This design was run with modified .lib files in place of the original ASAP7 PDK's. Gate delays, capacitances and power were changed (see the excerpt below), so these are not the results of the original ASAP7. The PDK's .lef, .gds and wire RC files are unchanged.

**src/rtl/apb_regfile_slave.sv**
```systemverilog
// APB3 slave register file: NREGS-1 RW registers plus a read-only status word at NREGS-1.
// Define APB_REGFILE_WAIT_EN to honour the WAIT parameter; otherwise every transfer is zero-wait.
module apb_regfile_slave #(
   parameter int AWIDTH    = 4,
   parameter int DWIDTH    = 8,
   parameter int NREGS     = 8,
   parameter int WAIT      = 2,
   parameter int RESET_VAL = 0
) (
   input  logic                        PCLK,
   input  logic                        PRESET,
   input  logic                        PSEL,
   input  logic                        PENABLE,
   input  logic                        PWRITE,
   input  logic [AWIDTH-1:0]           PADDR,
   input  logic [DWIDTH-1:0]           PWDATA,
   output logic [DWIDTH-1:0]           PRDATA,
   output logic                        PREADY,
   output logic                        PSLVERR,
   input  logic [DWIDTH-1:0]           status_i,
   output logic [(NREGS-1)*DWIDTH-1:0] regs_o,
   output logic [NREGS-2:0]            wr_pulse_o,
   output logic                        fsm_state
);

   typedef enum logic {IDLE = 1'b0, ACCESS = 1'b1} state_t;

   localparam logic [AWIDTH-1:0] STATUS_ADDR = AWIDTH'(NREGS - 1);
   localparam logic [AWIDTH:0]   NREGS_W     = (AWIDTH + 1)'(NREGS);

   state_t              state;
   logic [AWIDTH-1:0]   addr_q;
   logic                write_q;
   logic [DWIDTH-1:0]   wdata_q;
   logic [DWIDTH-1:0]   regs [NREGS-1];
   logic [NREGS-2:0]    pulse;
   logic                ready;
   logic                err;

`ifdef APB_REGFILE_WAIT_EN
   logic [3:0]          cnt;
   assign ready = (state == ACCESS) && (cnt == 4'd0);
`else
   assign ready = (state == ACCESS);
`endif

   // Faults are decided purely from the transfer captured in the setup cycle.
   assign err = ({1'b0, addr_q} >= NREGS_W) || (write_q && (addr_q == STATUS_ADDR));

   always_ff @(posedge PCLK or posedge PRESET) begin
      if (PRESET) begin
         state   <= IDLE;
         addr_q  <= '0;
         write_q <= 1'b0;
         wdata_q <= '0;
         pulse   <= '0;
         for (int k = 0; k < NREGS - 1; k++) regs[k] <= DWIDTH'(RESET_VAL);
`ifdef APB_REGFILE_WAIT_EN
         cnt     <= '0;
`endif
      end else begin
         pulse <= '0;
         case (state)
            IDLE: begin
               if (PSEL && !PENABLE) begin
                  state   <= ACCESS;
                  addr_q  <= PADDR;
                  write_q <= PWRITE;
                  wdata_q <= PWDATA;
`ifdef APB_REGFILE_WAIT_EN
                  cnt     <= 4'(WAIT);
`endif
               end
            end
            ACCESS: begin
               if (!PSEL) begin
                  state <= IDLE;
               end else if (PENABLE) begin
                  if (ready) begin
                     state <= IDLE;
                     if (write_q && !err) begin
                        for (int k = 0; k < NREGS - 1; k++) begin
                           if (addr_q == AWIDTH'(k)) begin
                              regs[k]  <= wdata_q;
                              pulse[k] <= 1'b1;
                           end
                        end
                     end
                  end
`ifdef APB_REGFILE_WAIT_EN
                  else begin
                     cnt <= cnt - 4'd1;
                  end
`endif
               end
            end
            default: state <= IDLE;
         endcase
      end
   end

   always_comb begin
      PRDATA = '0;
      if (ready && !write_q && !err) begin
         if (addr_q == STATUS_ADDR) begin
            PRDATA = status_i;
         end else begin
            for (int k = 0; k < NREGS - 1; k++) begin
               if (addr_q == AWIDTH'(k)) PRDATA = regs[k];
            end
         end
      end
   end

   always_comb begin
      regs_o = '0;
      for (int k = 0; k < NREGS - 1; k++) regs_o[k*DWIDTH +: DWIDTH] = regs[k];
   end

   assign PREADY     = ready;
   assign PSLVERR    = ready && err;
   assign wr_pulse_o = pulse;
   assign fsm_state  = state;

endmodule

```
**config.mk**
```make
export PLATFORM = asap7
export DESIGN_NAME = apb_regfile_slave
export DESIGN_NICKNAME = d
export VERILOG_FILES = /design/src/rtl/apb_regfile_slave.sv
export SDC_FILE = /design/constraint.sdc
export NUM_CORES = 1
export LEC_CHECK = 0
export ABC_AREA = 1
export BUFFER_PORTS_ARGS = -buffer_cell BUFx2_ASAP7_75t_R
export CORE_AREA = 1.2 1.2 16.9 17.1
export CORNER = TC
export CTS_BUF_LIST = BUFx4_ASAP7_75t_R BUFx8_ASAP7_75t_R
export DETAILED_ROUTE_END_ITERATION = 8
export DIE_AREA = 0 0 18.1 18.3
export GPL_ROUTABILITY_DRIVEN = 0
export PLACE_DENSITY = 0.5
export SKIP_CTS_REPAIR_TIMING = 1
export SLEW_MARGIN = 15
export SYNTH_ARGS = -nofsm -noshare
export SYNTH_HDL_FRONTEND = slang
export SYNTH_SLANG_ARGS = --single-unit
export TC_NLDM_LIB_FILES = /design/modified/asap7sc7p5t_AO_RVT_TT_nldm_211120.lib /design/modified/asap7sc7p5t_INVBUF_RVT_TT_nldm_220122.lib /design/modified/asap7sc7p5t_OA_RVT_TT_nldm_211120.lib /design/modified/asap7sc7p5t_SIMPLE_RVT_TT_nldm_211120.lib /design/modified/asap7sc7p5t_SEQ_RVT_TT_nldm_220123.lib
```
**constraint.sdc**
```tcl
# times in ps, capacitances in fF
create_clock -name PCLK -period 880 [get_ports PCLK]
set_clock_uncertainty 15 [all_clocks]
set_input_delay 44 -clock PCLK [delete_from_list [all_inputs] [get_ports PCLK]]
set_output_delay 44 -clock PCLK [all_outputs]
set_load 0.5 [all_outputs]
```
**asap7_excerpts/config.mk**
```make
# Some lines of asap7/config.mk
# The design's config.mk overrides what is set with ?=.
export DONT_USE_CELLS          = *x1p*_ASAP7* *xp*_ASAP7*
export DONT_USE_CELLS          += SDF* ICG*
export MIN_ROUTING_LAYER       ?= M2
export MIN_CLK_ROUTING_LAYER   ?= M4
export MAX_ROUTING_LAYER       ?= M7
```
**asap7_excerpts/tech.lef**
```lef
# Some lines of asap7/lef/asap7_tech_1x_201209.lef
LAYER M2
  TYPE ROUTING ;
  DIRECTION HORIZONTAL ;
  WIDTH 0.018 ;
  PITCH 0.045 0.036 ;
END M2
LAYER M3
  TYPE ROUTING ;
  DIRECTION VERTICAL ;
  PITCH 0.036 ;
  WIDTH 0.018 ;
END M3
LAYER M4
  TYPE ROUTING ;
  DIRECTION HORIZONTAL ;
  PITCH 0.048 ;
  WIDTH 0.024 ;
END M4
LAYER M5
  TYPE ROUTING ;
  DIRECTION VERTICAL ;
  PITCH 0.048 ;
  WIDTH 0.024 ;
END M5
LAYER M6
  TYPE ROUTING ;
  DIRECTION HORIZONTAL ;
  PITCH 0.064 ;
  WIDTH 0.032 ;
END M6
LAYER M7
  TYPE ROUTING ;
  DIRECTION VERTICAL ;
  PITCH 0.064 ;
  WIDTH 0.032 ;
  TYPE ROUTING ;
  DIRECTION VERTICAL ;
END M7
# Some lines of asap7/lef/asap7sc7p5t_28_R_1x_220121a.lef
SITE asap7sc7p5t
  CLASS CORE ;
  SIZE 0.054 BY 0.270 ;
END asap7sc7p5t
```
**asap7_excerpts/setRC.tcl**
```tcl
# Some lines of asap7/setRC.tcl
# kohm/um and fF/um, for estimates until the routed wires are extracted.
set_layer_rc -layer M2 -resistance 4.62311E-02 -capacitance 1.84542E-01
set_layer_rc -layer M3 -resistance 3.63251E-02 -capacitance 1.53955E-01
set_layer_rc -layer M4 -resistance 2.03083E-02 -capacitance 1.89434E-01
set_layer_rc -layer M5 -resistance 1.93005E-02 -capacitance 1.71593E-01
set_layer_rc -layer M6 -resistance 1.18619E-02 -capacitance 1.76146E-01
set_layer_rc -layer M7 -resistance 1.25311E-02 -capacitance 1.47030E-01
set_wire_rc -signal -resistance 3.23151E-02 -capacitance 1.73323E-01
set_wire_rc -clock -resistance 5.13971E-02 -capacitance 1.44549E-01
```
**asap7_excerpts/modified/cells.lib**
```liberty
/* modified .lib (not the original values) */
/* Excerpt of the modified library that the flow read. It holds, for a selection of cell families,
   the type with the most instances after synthesis (run 1). Some cells of the worst setup path
   after synthesis (run 1) are included. Some of that path's arcs have their delay table, with only
   the index points near the path's slews and loads. The other tables are samples, cut to their
   first index points. All files have the units and conditions of the first. Everything else is left
   out. */
/* /design/modified/asap7sc7p5t_AO_RVT_TT_nldm_211120.lib (modified) */
library (asap7sc7p5t_AO_RVT_TT_nldm_211120) {
  delay_model : table_lookup;
  capacitive_load_unit (1,ff);
  leakage_power_unit : "1pW";
  time_unit : "1ps";
  voltage_unit : "1V";
  nom_voltage : 0.7;
  lu_table_template (delay_template_7x7_x1) {
    variable_1 : input_net_transition;
    variable_2 : total_output_net_capacitance;
  }
  cell (AO21x1_ASAP7_75t_R) {
    area : 0.08748;
    leakage_power () {
      value : 72.7998;
    }
    pin (Y) {
      direction : output;
      function : "(A1 * A2) + (B)";
      timing () {
        related_pin : "A1";
        timing_sense : positive_unate;
        timing_type : combinational;
        cell_rise (delay_template_7x7_x1) {
          index_1 ("5, 10");
          index_2 ("0.72, 1.44");
          values ( \
            "24.233, 28.9894", \
            "25.8432, 30.5973" \
          );
        }
      }
    }
    pin (A1) {
      direction : input;
      capacitance : 0.517103;
    }
    pin (A2) {
      direction : input;
      capacitance : 0.530119;
    }
    pin (B) {
      direction : input;
      capacitance : 0.530785;
    }
  }
}
/* /design/modified/asap7sc7p5t_INVBUF_RVT_TT_nldm_220122.lib (modified) */
library (asap7sc7p5t_INVBUF_RVT_TT_nldm_211120) {
  lu_table_template (delay_template_7x7_x1) {
    variable_1 : input_net_transition;
    variable_2 : total_output_net_capacitance;
  }
  cell (BUFx2_ASAP7_75t_R) {
    area : 0.0729;
    leakage_power () {
      value : 84.5841;
    }
    pin (Y) {
      direction : output;
      function : "A";
    }
    pin (A) {
      direction : input;
      capacitance : 0.507565;
    }
  }
  cell (BUFx6f_ASAP7_75t_R) {
    area : 0.1458;
    pin (Y) {
      direction : output;
      function : "A";
      timing () {
        related_pin : "A";
        timing_sense : positive_unate;
        timing_type : combinational;
        cell_rise (delay_template_7x7_x1) {
          index_1 ("20, 40");
          index_2 ("5.76, 11.52");
          values ( \
            "33.8623, 40.3508", \
            "41.6018, 48.1616" \
          );
        }
      }
    }
    pin (A) {
      direction : input;
      capacitance : 1.14273;
    }
  }
  cell (INVx1_ASAP7_75t_R) {
    area : 0.04374;
    leakage_power () {
      value : 25.5794;
    }
    pin (Y) {
      direction : output;
      function : "!A";
    }
    pin (A) {
      direction : input;
      capacitance : 0.644725;
    }
  }
  cell (INVx2_ASAP7_75t_R) {
    area : 0.05832;
    pin (Y) {
      direction : output;
      function : "!A";
      timing () {
        related_pin : "A";
        timing_sense : negative_unate;
        timing_type : combinational;
        cell_rise (delay_template_7x7_x1) {
          index_1 ("40, 80, 160");
          index_2 ("1.44, 2.88");
          values ( \
            "28.9944, 39.1628", \
            "39.0486, 53.1231", \
            "52.7021, 72.1215" \
          );
        }
      }
    }
    pin (A) {
      direction : input;
      capacitance : 1.24052;
    }
  }
}
/* /design/modified/asap7sc7p5t_OA_RVT_TT_nldm_211120.lib (modified) */
library (asap7sc7p5t_OA_RVT_TT_nldm_211120) {
  lu_table_template (delay_template_7x7_x1) {
    variable_1 : input_net_transition;
    variable_2 : total_output_net_capacitance;
  }
  power_lut_template (power_template_7x7_x1) {
    variable_1 : input_transition_time;
    variable_2 : total_output_net_capacitance;
  }
  cell (OAI21x1_ASAP7_75t_R) {
    area : 0.11664;
    leakage_power () {
      value : 131.68;
    }
    pin (Y) {
      direction : output;
      function : "(!A1 * !A2) + (!B)";
      timing () {
        related_pin : "A1";
        timing_sense : negative_unate;
        timing_type : combinational;
        cell_rise (delay_template_7x7_x1) {
          index_1 ("5, 10, 20");
          index_2 ("0.72, 1.44, 2.88");
          values ( \
            "12.1913, 15.5541, 22.2279", \
            "13.9813, 17.3779, 24.0938", \
            "17.6943, 21.2671, 28.0065" \
          );
        }
      }
      internal_power () {
        related_pin : "B";
        when : "(!A1 * A2)";
        rise_power (power_template_7x7_x1) {
          index_1 ("5, 10");
          index_2 ("0.72, 1.44");
          values ( \
            "0.516824, 0.522375", \
            "0.50177, 0.511824" \
          );
        }
      }
    }
    pin (A1) {
      direction : input;
      capacitance : 1.20139;
    }
    pin (A2) {
      direction : input;
      capacitance : 1.0287;
    }
    pin (B) {
      direction : input;
      capacitance : 1.35075;
    }
  }
}
/* /design/modified/asap7sc7p5t_SIMPLE_RVT_TT_nldm_211120.lib (modified) */
library (asap7sc7p5t_SIMPLE_RVT_TT_nldm_211120) {
  lu_table_template (delay_template_7x7_x1) {
    variable_1 : input_net_transition;
    variable_2 : total_output_net_capacitance;
  }
  power_lut_template (power_template_7x7_x1) {
    variable_1 : input_transition_time;
    variable_2 : total_output_net_capacitance;
  }
  cell (AND3x1_ASAP7_75t_R) {
    area : 0.08748;
    leakage_power () {
      value : 93.7068;
    }
    pin (Y) {
      direction : output;
      function : "(A * B * C)";
      timing () {
        related_pin : "A";
        timing_sense : positive_unate;
        timing_type : combinational;
        cell_rise (delay_template_7x7_x1) {
          index_1 ("5, 10, 20");
          index_2 ("0.72, 1.44, 2.88");
          values ( \
            "30.2264, 35.4461, 44.3728", \
            "32.0146, 37.2996, 46.1237", \
            "35.9698, 41.1029, 50.014" \
          );
        }
      }
    }
    pin (A) {
      direction : input;
      capacitance : 0.589755;
    }
    pin (B) {
      direction : input;
      capacitance : 0.553015;
    }
    pin (C) {
      direction : input;
      capacitance : 0.55229;
    }
  }
  cell (NAND2x1_ASAP7_75t_R) {
    area : 0.08748;
    pin (Y) {
      direction : output;
      function : "(!A) + (!B)";
      timing () {
        related_pin : "B";
        timing_sense : negative_unate;
        timing_type : combinational;
        cell_rise (delay_template_7x7_x1) {
          index_1 ("10, 20, 40");
          index_2 ("0.72, 1.44");
          values ( \
            "12.3976, 16.0657", \
            "16.2362, 20.4715", \
            "21.6866, 27.465" \
          );
        }
      }
    }
    pin (A) {
      direction : input;
      capacitance : 0.841656;
    }
    pin (B) {
      direction : input;
      capacitance : 0.841781;
    }
  }
  cell (NAND3x1_ASAP7_75t_R) {
    area : 0.16038;
    leakage_power () {
      value : 57.3231;
    }
    pin (Y) {
      direction : output;
      function : "(!A) + (!B) + (!C)";
      internal_power () {
        related_pin : "C";
        rise_power (power_template_7x7_x1) {
          index_1 ("5, 10, 20");
          index_2 ("0.72, 1.44");
          values ( \
            "0.557244, 0.557189", \
            "0.546703, 0.549332", \
            "0.540808, 0.538197" \
          );
        }
      }
    }
    pin (A) {
      direction : input;
      capacitance : 1.09954;
    }
    pin (B) {
      direction : input;
      capacitance : 1.07128;
    }
    pin (C) {
      direction : input;
      capacitance : 1.0268;
    }
  }
  cell (NOR2x1_ASAP7_75t_R) {
    area : 0.08748;
    leakage_power () {
      value : 81.2422;
    }
    pin (Y) {
      direction : output;
      function : "(!A * !B)";
    }
    pin (A) {
      direction : input;
      capacitance : 0.831129;
    }
    pin (B) {
      direction : input;
      capacitance : 0.844259;
    }
  }
  cell (NOR2x2_ASAP7_75t_R) {
    area : 0.1458;
    pin (Y) {
      direction : output;
      function : "(!A * !B)";
      timing () {
        related_pin : "B";
        timing_sense : negative_unate;
        timing_type : combinational;
        cell_fall (delay_template_7x7_x1) {
          index_1 ("40, 80, 160");
          index_2 ("1.44, 2.88, 5.76, 11.52");
          values ( \
            "19.7352, 25.2691, 33.7188, 46.8576", \
            "26.0559, 33.4647, 45.1633, 62.5757", \
            "34.8067, 44.8663, 60.7922, 84.7304" \
          );
        }
      }
    }
    pin (A) {
      direction : input;
      capacitance : 1.60256;
    }
    pin (B) {
      direction : input;
      capacitance : 1.70219;
    }
  }
  cell (OR2x2_ASAP7_75t_R) {
    area : 0.08748;
    leakage_power () {
      value : 93.1153;
    }
    pin (Y) {
      direction : output;
      function : "(A) + (B)";
      timing () {
        related_pin : "A";
        timing_sense : positive_unate;
        timing_type : combinational;
        cell_rise (delay_template_7x7_x1) {
          index_1 ("5, 10");
          index_2 ("1.44, 2.88");
          values ( \
            "19.6246, 23.203", \
            "21.4958, 25.0911" \
          );
        }
      }
    }
    pin (A) {
      direction : input;
      capacitance : 0.46618;
    }
    pin (B) {
      direction : input;
      capacitance : 0.479103;
    }
  }
  cell (TIEHIx1_ASAP7_75t_R) {
    area : 0.04374;
    leakage_power () {
      value : 0.727771;
    }
    pin (H) {
      direction : output;
      function : "1";
    }
  }
}
/* /design/modified/asap7sc7p5t_SEQ_RVT_TT_nldm_220123.lib (modified) */
library (asap7sc7p5t_SEQ_RVT_TT_nldm_220123) {
  lu_table_template (delay_template_7x7) {
    variable_1 : input_net_transition;
    variable_2 : total_output_net_capacitance;
  }
  power_lut_template (passive_power_template_7x1) {
    variable_1 : input_transition_time;
  }
  cell (DFFASRHQNx1_ASAP7_75t_R) {
    area : 0.37908;
    leakage_power () {
      value : 233.73;
    }
    pin (QN) {
      direction : output;
      function : "IQN";
      timing () {
        related_pin : "CLK";
        timing_sense : non_unate;
        timing_type : rising_edge;
        cell_fall (delay_template_7x7) {
          index_1 ("5, 10, 20");
          index_2 ("1.44, 2.88, 5.76");
          values ( \
            "84.2929, 97.4633, 116.936", \
            "86.794, 99.9708, 119.443", \
            "91.6645, 104.844, 124.32" \
          );
        }
      }
    }
    pin (CLK) {
      direction : input;
      capacitance : 0.407351;
      internal_power () {
        when : "(!D * !RESETN * !SETN * !QN)";
        rise_power (passive_power_template_7x1) {
          index_1 ("5, 10");
          values ( \
            "0.472615, 0.467471" \
          );
        }
      }
    }
    pin (D) {
      direction : input;
      capacitance : 0.494278;
    }
    pin (RESETN) {
      direction : input;
      capacitance : 0.651015;
    }
    pin (SETN) {
      direction : input;
      capacitance : 0.949916;
    }
    ff (IQN,IQNN) {
      clear : "!SETN";
      clocked_on : "CLK";
      next_state : "!D";
      preset : "!RESETN";
    }
  }
}
```
Results with the modified .lib:
==> Use of the excerpt's cells after synthesis (run 1) <==
{ "synth_cells_by_type": {"columns": ["lib_cell", "n", "area_um2"], "rows": [
  ["NAND3x1", 87, 13.953],
  ["INVx1", 79, 3.455],
  ["DFFASRHQNx1", 77, 29.189],
  ["OAI21x1", 73, 8.515],
  ["NAND2x1", 65, 5.686],
  ["NOR2x1", 35, 3.062],
  ["BUFx2", 18, 1.312],
  ["AND3x1", 12, 1.050],
  ["AO21x1", 11, 0.962],
  ["INVx2", 6, 0.350],
  ["BUFx6f", 5, 0.729],
  ["NOR2x2", 5, 0.729],
  ["OR2x2", 1, 0.087],
  ["TIEHIx1", 1, 0.044],
  ["types not in the excerpt (7)", 33, 3.864],
  ["total", 508, 72.987]
]} }

==> Worst setup path after synthesis (run 1), arc by arc <==
No wires, ideal clock.
{ "synth_path_start": {"path_type": "flip-flop to flip-flop", "launch_clock_arrival_ps": 0.0} }
{ "synth_path_arcs": {"columns": ["lib_cell", "pins", "edge_in_out", "in_slew_ps", "fanout", "load_cap_fF", "cell_delay_ps", "t_out_ps"], "rows": [
  ["DFFASRHQNx1", "CLK->QN", "rise->fall", 0.0, 5, 3.87, 101.7, 101.7],
  ["INVx2", "A->Y", "fall->rise", 64.5, 3, 2.85, 47.4, 149.1],
  ["NOR2x2", "B->Y", "rise->fall", 54.8, 9, 11.38, 52.3, 201.4],
  ["NAND2x2", "B->Y", "fall->rise", 69.4, 9, 11.33, 63.2, 264.6],
  ["NOR2x2", "B->Y", "rise->fall", 78.3, 2, 1.43, 25.7, 290.4],
  ["NOR2x1", "A->Y", "fall->rise", 30.8, 2, 1.65, 25.2, 315.6],
  ["BUFx6f", "A->Y", "rise->rise", 27.7, 10, 11.16, 43.0, 358.6],
  ["BUFx6f", "A->Y", "rise->rise", 32.0, 10, 10.99, 44.4, 403.0],
  ["NAND3x1", "A->Y", "rise->fall", 31.8, 1, 0.84, 15.4, 418.4],
  ["NAND2x1", "B->Y", "fall->rise", 32.6, 1, 0.49, 18.0, 436.4]
]} }
{ "synth_path_end": {"arrival_ps": 436.4, "required_time_ps": 824.6, "path_slack_ps": 388.2} }

Results with the modified .lib:
==> results of run 1 <==
==> layout make-up <==
class                   count  share of cell area (%)
inverters                  85                   4.331
tie cells                  77                   3.790
well taps                 116                   3.806
clock inverters             4                  0.2953
flip-flops and latches     77                   32.85
clock buffers              11                   1.427
repair buffers            136                   11.44
multi-input cells         316                   42.07
==> power breakdown <==
group / total [W] / switching (W) / internal [W]
registers: 0.000149 / 0.00000735 / 0.000142
clock network: 0.0000602 / 0.0000349 / 0.0000253
logic: 0.0000833 / 0.0000553 / 0.0000279
==> per-layer routing <==
layer / global-route usage (%) / part of all wire (%) / vias to the layer above
M4: 1.711 / 7.3 / 61
M5: 1.983 / 2.6 / 0
M2: 16.38 / 41 / 2935
M6: 0 / 0 / 0
M1: - / - / 1933
M7: 0 / 0 / -
M3: 13.23 / 49 / 259
==> worst paths after layout <==
| check | startpoint | to | slack (ps) | depth (start not counted) |
|---|---|---|---|---|
| setup / recovery | PREADY | PRDATA[7] | 217 | 5 |
| hold / removal | PRESET | wr_pulse_o[1] | 11 | 4 |
| max in group asynchronous | PRESET | regs_o[46] | 642 | 5 |
| setup reg to reg | addr_q[0] | regs_o[16] | 220 | 6 |
| min in group PCLK | PWDATA[0] | wdata_q[0] | 24 | 5 |
| hold reg to reg | regs_o[50] | regs_o[50] | 102 | 3 |
==> cell usage after synthesis <==
| library cell | instances |
|---|---|
| NOR2x2 | 5 |
| BUFx3 | 6 |
| NAND3x1 | 87 |
| OAI22x1 | 8 |
| INVx2 | 6 |
| OA21x2 | 3 |
| NOR2x1 | 35 |
| OAI21x1 | 73 |
| INVx1 | 79 |
| AOI21x1 | 8 |
| TIEHIx1 | 1 |
| NAND2x2 | 4 |
| OR3x1 | 1 |
| NAND2x1 | 65 |
| BUFx2 | 18 |
| BUFx6f | 5 |
| AO21x1 | 11 |
| DFFASRHQNx1 | 77 |
| AND3x1 | 12 |
| OR2x2 | 1 |
| AND2x2 | 3 |
==> flip-flops by register name (all words and copies together), names as in the netlist <==
name,flops
regs_o,56
write_q,1
wdata_q,8
PREADY,1
addr_q,4
wr_pulse_o,7
==> placed cells by master (no fill, tap or decap), types with 8 or more instances in the layout <==
cell and instances:
BUFx4 9, DFFASRHQNx1 77, INVx2 8, BUFx2 131
AND3x1 12, OAI22x1 8, NOR2x1 35, TIEHIx1 77
INVx1 78, NAND3x1 87, AO21x1 11, OAI21x1 73
NAND2x1 65, AOI21x1 8
==> worst reg2reg max path: cells and delay by family (launching register included) <==
kind | cells | stage delay [ps]
buf+inv | 2 | 240
simple gates | 4 | 274
flops | 1 | 125
==> cells by family (layout without fill, tap and decap cells) <==
family,count (synthesis),count (layout),share of synthesized area (%)
other cells,1,77,0.05993
compound gates,103,103,16.28
flops,77,77,39.99
buf+inv,114,236,8.730
simple gates,213,213,34.94
==> per-stage QoR <==
| step | setup WS [ps] | util, % | cells | area [um^2] | total power (W) |
|---|---|---|---|---|---|
| 2_1_floorplan | 388.2 | - | 584 | 76.31 | 0.0002159 |
| 3_3_place_gp | 235.9 | 34.75 | 774 | 84.93 | 0.0002353 |
| 3_5_place_dp | 226.7 | 34.75 | 774 | 84.93 | 0.0002359 |
| 4_1_cts | 214.9 | 35.38 | 789 | 86.46 | 0.0002928 |
| 5_1_grt | 185.5 | 36.36 | 822 | 88.87 | 0.0003034 |
| 6_report | 217.3 | 36.36 | 822 | 88.87 | 0.0002928 |
==> results by group, run 1 <==
Final layout
  • Fin nets: 727
  • Synth-to-Final Area Change: 21.75%
  • Ant. Diodes: 0
  • Multi-input logic area: 37.38 um^2
  • Fillers: about 1,300
  • Fraction of layout cells with a size suffix above 1: roughly 25%
  • Register area: around 30 um^2

Worst hold path
  • Hold WC Path Type: input pin to asynchronous set/reset pin

Clock network
  • Clock Pin Slew Worst Setup and Hold Paths: about 34 ps
  • Root Driver: BUFx4
  • Clock tree buffer depth: 2
  • H-tree depth: 3
  • Clock Latency Late Sink: around 100 ps
  • Num CTS Buffers: 9
  • Clk sink count: 77
  • CTS tree: done

Floorplan
  • Starting Density: roughly 30%
  • Die height: 18.30 um
  • Num rows: 58
  • Die Area: between 300 and 400 um^2
  • Core footprint: 244.4 um^2
  • Die width: approximately 18 um
  • Ports: slightly below 100

Routing
  • DRC viols: 0
  • 1st-pass router iterations: 2
  • Routed length on M3: a little over 900 um
  • Total length of routed wires: ~1900 um
  • DRT antenna net count: 0
  • DR WL M4: between 100 and 150 um
  • DR WL/cell: around 2.3 um
  • WL M2: between 700 and 800 um
  • Starting DRT DRC Count: 75
  • Vias per std cell: roughly 6.3
  • Via count: slightly above 5,000

Worst setup path
  • Crit-path slowest cell: DFFASRHQNx1
  • CP Launch Type: register
  • Crit path cell chain: INVx1 -> AND3x1 -> OAI21x1 -> AOI21x1 -> BUFx2
  • Data required, critical path: 821 ps
  • WP data arrival: between 600 and 700 ps
  • Buf+Inv Stages, Crit Path: 2
  • CP endpoint kind: primary output
  • CP max stage delay: ~150 ps
  • Maximum fanout along the worst path: 13
  • Top Family by Delay on Critical Path: flip-flops
  • Critical path type: register to primary output

Timing
  • Worst slew pin tran: ~240 ps
  • Max transition margin: between 20% and 30%
  • Final min period: ~660 ps
  • Part of the cycle the worst path needs: 75.31%
  • Final hold vios: 0
  • RSZ-0062 raised after global routing: false
  • Setup TNS: 0 ps
  • Fmax: 1509 MHz
  • Worst hold slack: ~11 ps
  • Final Max Tran Viols: 0
  • Final Setup Violations: 0

Power
  • Leak: roughly 40 nW
  • Peak VDD IR: about 0.9 mV
  • Pwr dens: around 3300 nW/um^2

Synthesis
  • Avg Cell Area, Syn: about 0.14 um^2
  • Mapped cell area: 72.99 um^2
  • Yosys warnings: 1
  • Area leader, netlist: DFFASRHQNx1
  • Synth Instances: approximately 500
  • Post-synthesis cell type count: 21
  • Share of the synthesized area in the top cell type: between 30% and 40%
  • Seq/Total Area, Yosys: between 30% and 40%
  • Synth Register Bits: 77
  • Top post-synthesis cells by area: DFFASRHQNx1, NAND3x1, OAI21x1, NAND2x1, INVx1

Placed design
  • Detail Placement HPWL: 1354 um
  • Buffers on Ports: between 90 and 100

GRT
  • Gr usage total: ~6.8%
  • Global-route wire length before repair: 2763 um
  • Largest net degree at the start of global routing: 42
  • Vias in the first global route: between 4,000 and 5,000
  • Remaining global-route overflow: 0

Status
  • Status: completed

Run
  • Max_cap viols: 0
Power figures use the tool's default switching activity.
==> inputs of run 2 (changes only) <==
--- a/config.mk
+++ b/config.mk
@@ -5,13 +5,13 @@
 export SDC_FILE = /design/constraint.sdc
 export NUM_CORES = 1
 export LEC_CHECK = 0
-export ABC_AREA = 1
+export ABC_AREA = 0
 export BUFFER_PORTS_ARGS = -buffer_cell BUFx2_ASAP7_75t_R
-export CORE_AREA = 1.2 1.2 16.9 17.1
+export CORE_AREA = 1.2 1.2 15.9 16.1
 export CORNER = TC
 export CTS_BUF_LIST = BUFx4_ASAP7_75t_R BUFx8_ASAP7_75t_R
 export DETAILED_ROUTE_END_ITERATION = 8
-export DIE_AREA = 0 0 18.1 18.3
+export DIE_AREA = 0 0 17.1 17.3
 export GPL_ROUTABILITY_DRIVEN = 0
 export PLACE_DENSITY = 0.5
 export SKIP_CTS_REPAIR_TIMING = 1
==> constraint.sdc (replaced) <==
# times in ps, capacitances in fF
create_clock -name PCLK -period 664 [get_ports PCLK]
set_clock_uncertainty 15 [all_clocks]
set_input_delay 33.2 -clock PCLK [delete_from_list [all_inputs] [get_ports PCLK]]
set_output_delay 33.2 -clock PCLK [all_outputs]
set_load 0.5 [all_outputs]
Results with the modified .lib:
==> run 2 against run 1 <==
Final area down 11%. Final cell count down 7.2%. Total power rose by 34%. Flip-flop and latch count unchanged. Critical endpoint is now PRDATA[2]. Non-clock buffer count up 16. Combinational power shrank 3.0%. First-iteration DRC count is 120% higher. Worst setup slack worse by 180 ps.
==> results by group, run 2 <==
Synthesis
  • Prevailing post-synth register cell: DFFASRHQNx1
  • Avg Cell Area, Syn: approximately 0.14 um^2
  • Post-synthesis cell type count: 28
  • Seq/Total Area, Yosys: between 40 and 50%
  • FFs w/ async S/R, synth: 100.0%
  • Top-count cell post-synth: DFFASRHQNx1
  • Post-synth top cells: DFFASRHQNx1, INVx1, AOI21x1
  • Mapped cell area: between 60 and 70 um^2
  • Yosys warnings: 1
  • Share of the synthesized area in the top cell type: roughly 46%
  • Top post-synthesis cells by area: DFFASRHQNx1, AOI21x1, AND4x1, OA21x2, INVx1
  • Area leader, netlist: DFFASRHQNx1
  • Synth Instances: 455
  • Synth Register Bits: between 70 and 80

Clock network
  • Root Driver: BUFx4
  • Clk sink count: 77
  • CTS tree: done
  • H-tree depth: 3
  • Num CTS Buffers: 9
  • Clock tree buffer depth: 2
  • Clock Latency Late Sink: approximately 100 ps
  • Clock Pin Slew Worst Setup and Hold Paths: 39 ps

GRT
  • GR peak layer: M2
  • GR Util M3: between 10% and 20%
  • M4 Track Usage GR: ~2.3%
  • Grt M2 use: 15.76%
  • Remaining global-route overflow: 0
  • Vias in the first global route: about 4,400
  • Gr usage total: 7.102%
  • Global-route wire length before repair: 2591 um
  • Largest net degree at the start of global routing: around 50

Timing
  • Final Max Tran Viols: 0
  • RSZ-0062 raised after global routing: false
  • Final hold vios: 0
  • Worst slew pin tran: 223.4 ps
  • Setup TNS: 0 ps
  • Final Setup Violations: 0
  • Fmax: 1586 MHz
  • Max transition margin: 30.19%
  • Final min period: 630.4 ps
  • Part of the cycle the worst path needs: 94.94%

Worst setup path
  • Critical path type: register to primary output
  • WP data arrival: a little under 600 ps
  • CP endpoint kind: primary output
  • R2r startpoint: addr_q[3]
  • Data required, critical path: around 620 ps
  • Worst Setup EP: PRDATA[2]
  • Reg2reg setup slack: between 100 and 150 ps
  • Setup crit start: addr_q[2]
  • CP Launch Type: register
  • Worst reg2reg endpoint: regs_o[45]
  • R2R depth: 4
  • Maximum fanout along the worst path: 23

Routing
  • Via count: slightly above 5,000
  • DRC viols: 0
  • Total length of routed wires: between 1500 and 2000 um
  • DRT antenna net count: 0
  • WL M2: 699 um
  • Starting DRT DRC Count: ~170
  • Routed length on M3: 905 um
  • DR WL/cell: 2.349 um
  • 1st-pass router iterations: 4
  • Vias per std cell: roughly 6.7
  • DR WL M4: around 140 um

Final layout
  • Fin nets: around 680
  • Fraction of layout cells with a size suffix above 1: 34.50%
  • Most frequent cells in the layout: BUFx2, DFFASRHQNx1, TIEHIx1, INVx1, AOI21x1
  • Ant. Diodes: 0
  • Most common cell after layout, fill and taps aside: BUFx2
  • Max reg flops: 56
  • Synth-to-Final Area Change: 24.64%

Power
  • Total power: between 0.0003 and 0.0004 W
  • Leak: approximately 45 nW
  • Pwr dens: between 4000 and 5000 nW/um^2
  • Peak VDD IR: 1.193 mV

Worst hold path
  • Hold WC Path Type: input pin to asynchronous set/reset pin

Status
  • Status: completed

Placed design
  • Buffers on Ports: 98
  • Detail Placement HPWL: 1290 um

Floorplan
  • Die width: approximately 17 um
  • Core footprint: ~210 um^2
  • Num rows: between 50 and 60
  • Ports: between 90 and 100
  • Die Area: 295.8 um^2
  • Die height: ~17 um
  • Starting Density: approximately 30%

Run
  • Max_cap viols: 0
[run 2: changes by cell type after synthesis, sizes merged, moves of 21 or more]
| cell | before | now |
|---|---|---|
| NAND2 | 69 | 24 |
| AOI21 | 8 | 61 |
| NAND3 | 87 | 0 |
| NOR2 | 40 | 19 |
| OAI21 | 73 | 0 |
| AND4 | 0 | 49 |
| OA21 | 3 | 30 |
[run 2: per-stage QoR]
stage / util, % / cells / setup slack, ps / cell area (um^2) / hold WS, ps
floorplan: - / 531 / 271.3 / 66.53 / 25.83
global placement: 34.51 / 699 / 134.2 / 73.63 / 54.01
detailed placement: 34.51 / 699 / 126.6 / 73.63 / 54.36
CTS: 35.26 / 715 / 0.3275 / 75.23 / -72.86
global route: 36.92 / 763 / 15.71 / 78.78 / 5.509
finish: 36.92 / 763 / 33.62 / 78.78 / 6.951
[run 2: cells by family (layout without fill, tap and decap cells)]
kind of cell	Yosys count	after routing	synth area share (%)
flops	77	77	46.18
other cells	1	77	0.06920
compound gates	120	120	21.38
simple gates	134	134	20.51
buf+inv	123	247	11.86
[run 2: final cells by class]
type | count | area (um^2)
flip-flops and latches | 77 | 29.19
fillers | 1117 | 134.6
multi-input cells | 254 | 26.48
inverters | 79 | 3.718
repair buffers | 152 | 11.27
tie cells | 77 | 3.368
well taps | 108 | 3.149
clock inverters | 6 | 0.5103
clock buffers | 10 | 1.094
[run 2: how the worst min path moves through the flow]
| stage | start | endpoint | cells past startpoint |
|---|---|---|---|
| 4_1_cts | PWDATA[5] | wdata_q[5] | 2 |
| 3_5_place_dp | PWDATA[2] | wdata_q[2] | 2 |
| 2_1_floorplan | PSEL | PREADY | 1 |
| 6_report | PRESET | wdata_q[1] | 4 |
| 5_1_grt | PWDATA[5] | wdata_q[5] | 5 |
| 3_3_place_gp | PWDATA[2] | wdata_q[2] | 2 |
[run 2: layer usage]
layer / up-vias / share of wire [%]
M3: 277 / 51
M2: 2890 / 39
M1: 1850 / -
M6: 0 / 0
M4: 63 / 7.7
M5: 0 / 2.7
M7: - / 0
[run 2: power breakdown]
group	switching, W	internal [W]
Sequential	0.0000139	0.000216
Combinational	0.0000409	0.0000398
Clock	0.0000501	0.0000314
[run 2: critical path, cell delays in order (launching register included)]
cell and delay, ps:
DFFASRHQNx1 136, BUFx3 87, NOR2x1 69, AO32x1 68
AO32x1 50, OA31x2 34, BUFx2 31
==> inputs of run 3 (changes only) <==
--- a/config.mk
+++ b/config.mk
@@ -5,13 +5,13 @@
 export SDC_FILE = /design/constraint.sdc
 export NUM_CORES = 1
 export LEC_CHECK = 0
-export ABC_AREA = 0
+export ABC_AREA = 1
 export BUFFER_PORTS_ARGS = -buffer_cell BUFx2_ASAP7_75t_R
-export CORE_AREA = 1.2 1.2 15.9 16.1
+export CORE_AREA = 1.2 1.2 16.9 17.1
 export CORNER = TC
 export CTS_BUF_LIST = BUFx4_ASAP7_75t_R BUFx8_ASAP7_75t_R
 export DETAILED_ROUTE_END_ITERATION = 8
-export DIE_AREA = 0 0 17.1 17.3
+export DIE_AREA = 0 0 18.1 18.3
 export GPL_ROUTABILITY_DRIVEN = 0
 export PLACE_DENSITY = 0.5
 export SKIP_CTS_REPAIR_TIMING = 1
Results with the modified .lib:
==> run 3 against run 2 <==
First-iteration DRC count fell by 54%. Worst setup slack improved by 2.8 ps. Critical path depth rose by 1. Die area rose by 12%. Flip-flop and latch count did not move. Register-to-register slack got worse by 52 ps. Largest power group unchanged.
==> results by group, run 3 (synthesized netlist as in run 1, its figures left out) <==
Clock network
  • Clock Latency Late Sink: ~100 ps
  • Num CTS Buffers: 9
  • Clock tree buffer depth: 2
  • Root Driver: BUFx4
  • H-tree depth: 3
  • CTS tree: done
  • Clk sink count: between 70 and 80
  • Clock Pin Slew Worst Setup and Hold Paths: 35 ps

GRT
  • Remaining global-route overflow: 0
  • Largest net degree at the start of global routing: 43
  • Vias in the first global route: about 4,700
  • Gr usage total: between 6 and 7%
  • Global-route wire length before repair: 2804 um

Final layout
  • Most common cell after layout, fill and taps aside: BUFx2
  • Synth-to-Final Area Change: 22.95%
  • Fin cells: a little over 800
  • Most frequent cells in the layout: BUFx2, NAND3x1, INVx1, DFFASRHQNx1, TIEHIx1
  • Fin nets: ~730
  • Final Util: 36.72%
  • Ant. Diodes: 0
  • Fraction of layout cells with a size suffix above 1: between 20% and 30%
  • Fillers: 1,250
  • Max reg flops: 56

Run
  • Max_cap viols: 0

Power
  • Pwr dens: around 4500 nW/um^2
  • Leak: between 40 and 50 nW
  • Peak VDD IR: ~1.2 mV
  • Total power: around 0.0004 W

Placed design
  • Buffers on Ports: between 90 and 100
  • Detail Placement HPWL: between 1000 and 1500 um
  • Dpl cells: 780

Worst setup path
  • Maximum fanout along the worst path: 18
  • Buf+Inv Stages, Crit Path: 2
  • CP endpoint kind: primary output
  • Reg2reg setup slack: ~90 ps
  • Crit path cell chain: INVx1 -> NOR2x1 -> NAND2x2 -> OAI21x1 -> NOR2x1 -> AOI21x1 -> BUFx2
  • Data required, critical path: 616 ps
  • CP max stage delay: around 130 ps
  • R2R depth: 5
  • R2r startpoint: addr_q[3]
  • Crit-path slowest cell: DFFASRHQNx1
  • Critical path type: register to primary output
  • CP Launch Type: register
  • Top Family by Delay on Critical Path: simple AND/OR/NAND/NOR gates
  • WP data arrival: between 500 and 600 ps
  • CP most frequent cell: NOR2x1
  • Worst reg2reg endpoint: regs_o[22]

Floorplan
  • Die Area: between 300 and 400 um^2
  • Core footprint: approximately 240 um^2
  • Num rows: 58
  • Starting Density: between 20 and 30%
  • Ports: around 100
  • Die height: around 18 um
  • Die width: approximately 18 um

Routing
  • Vias per std cell: approximately 6.3
  • DR WL M4: 148 um
  • Routed length on M3: about 940 um
  • Highest routing layer actually used: M5
  • DR WL/cell: 2.274 um
  • DRT antenna net count: 0
  • WL M2: around 750 um
  • Via count: between 5,000 and 6,000
  • Starting DRT DRC Count: between 70 and 80
  • DRC viols: 0
  • Total length of routed wires: between 1500 and 2000 um
  • 1st-pass router iterations: 3

Timing
  • Final hold vios: 0
  • Worst hold slack: between 2 and 2.5 ps
  • Final Setup Violations: 0
  • Part of the cycle the worst path needs: 94.52%
  • Final min period: 627.6 ps
  • Worst slew pin tran: 233.2 ps
  • Setup TNS: 0 ps
  • RSZ-0062 raised after global routing: false
  • Fmax: 1593 MHz
  • Max transition margin: between 20% and 30%
  • Final Max Tran Viols: 0

Worst hold path
  • Hold WC Path Type: input pin to asynchronous set/reset pin

Status
  • Status: completed
## run 3: area by class of cell
type	instances	area [um^2]	area share, %
well taps	116	3.383	3.769
inverters	85	3.849	4.289
repair buffers	142	10.66	11.88
multi-input cells	316	37.40	41.67
clock buffers	15	1.895	2.112
flip-flops and latches	77	29.19	32.53
tie cells	77	3.368	3.753
## run 3: how the worst max path moves through the flow
stage	from	end	cells after the start
6_report	addr_q[1]	PRDATA[3]	7
5_1_grt	addr_q[1]	PRDATA[3]	7
4_1_cts	PREADY	PRDATA[1]	5
3_5_place_dp	addr_q[3]	regs_o[32]	6
3_3_place_gp	addr_q[1]	regs_o[47]	6
2_1_floorplan	addr_q[3]	regs_o[24]	9
## run 3: through the flow
step                instance area, um^2  setup slack, ps
global placement                  85.40            107.7
finish                            89.74            36.39
detailed placement                85.40            96.45
global route                      89.74            6.668
floorplan                         76.31            172.2
CTS                               87.29            16.96
## run 3: power by group
group / internal [W] / switching, W
clock network: 0.0000477 / 0.0000434
registers: 0.000188 / 0.00000979
logic: 0.0000378 / 0.0000734
## run 3: tightest hold or removal path, stage by stage
cell and delay [ps]:
BUFx2 23, BUFx2 27, BUFx2 32, INVx4 70
## run 3: metal layers
layer / up-vias / GRT usage, %
M7: - / 0
M2: 2964 / 15.94
M6: 0 / 0
M3: 230 / 13.83
M1: 1945 / -
M4: 60 / 2.364
M5: 0 / 1.635
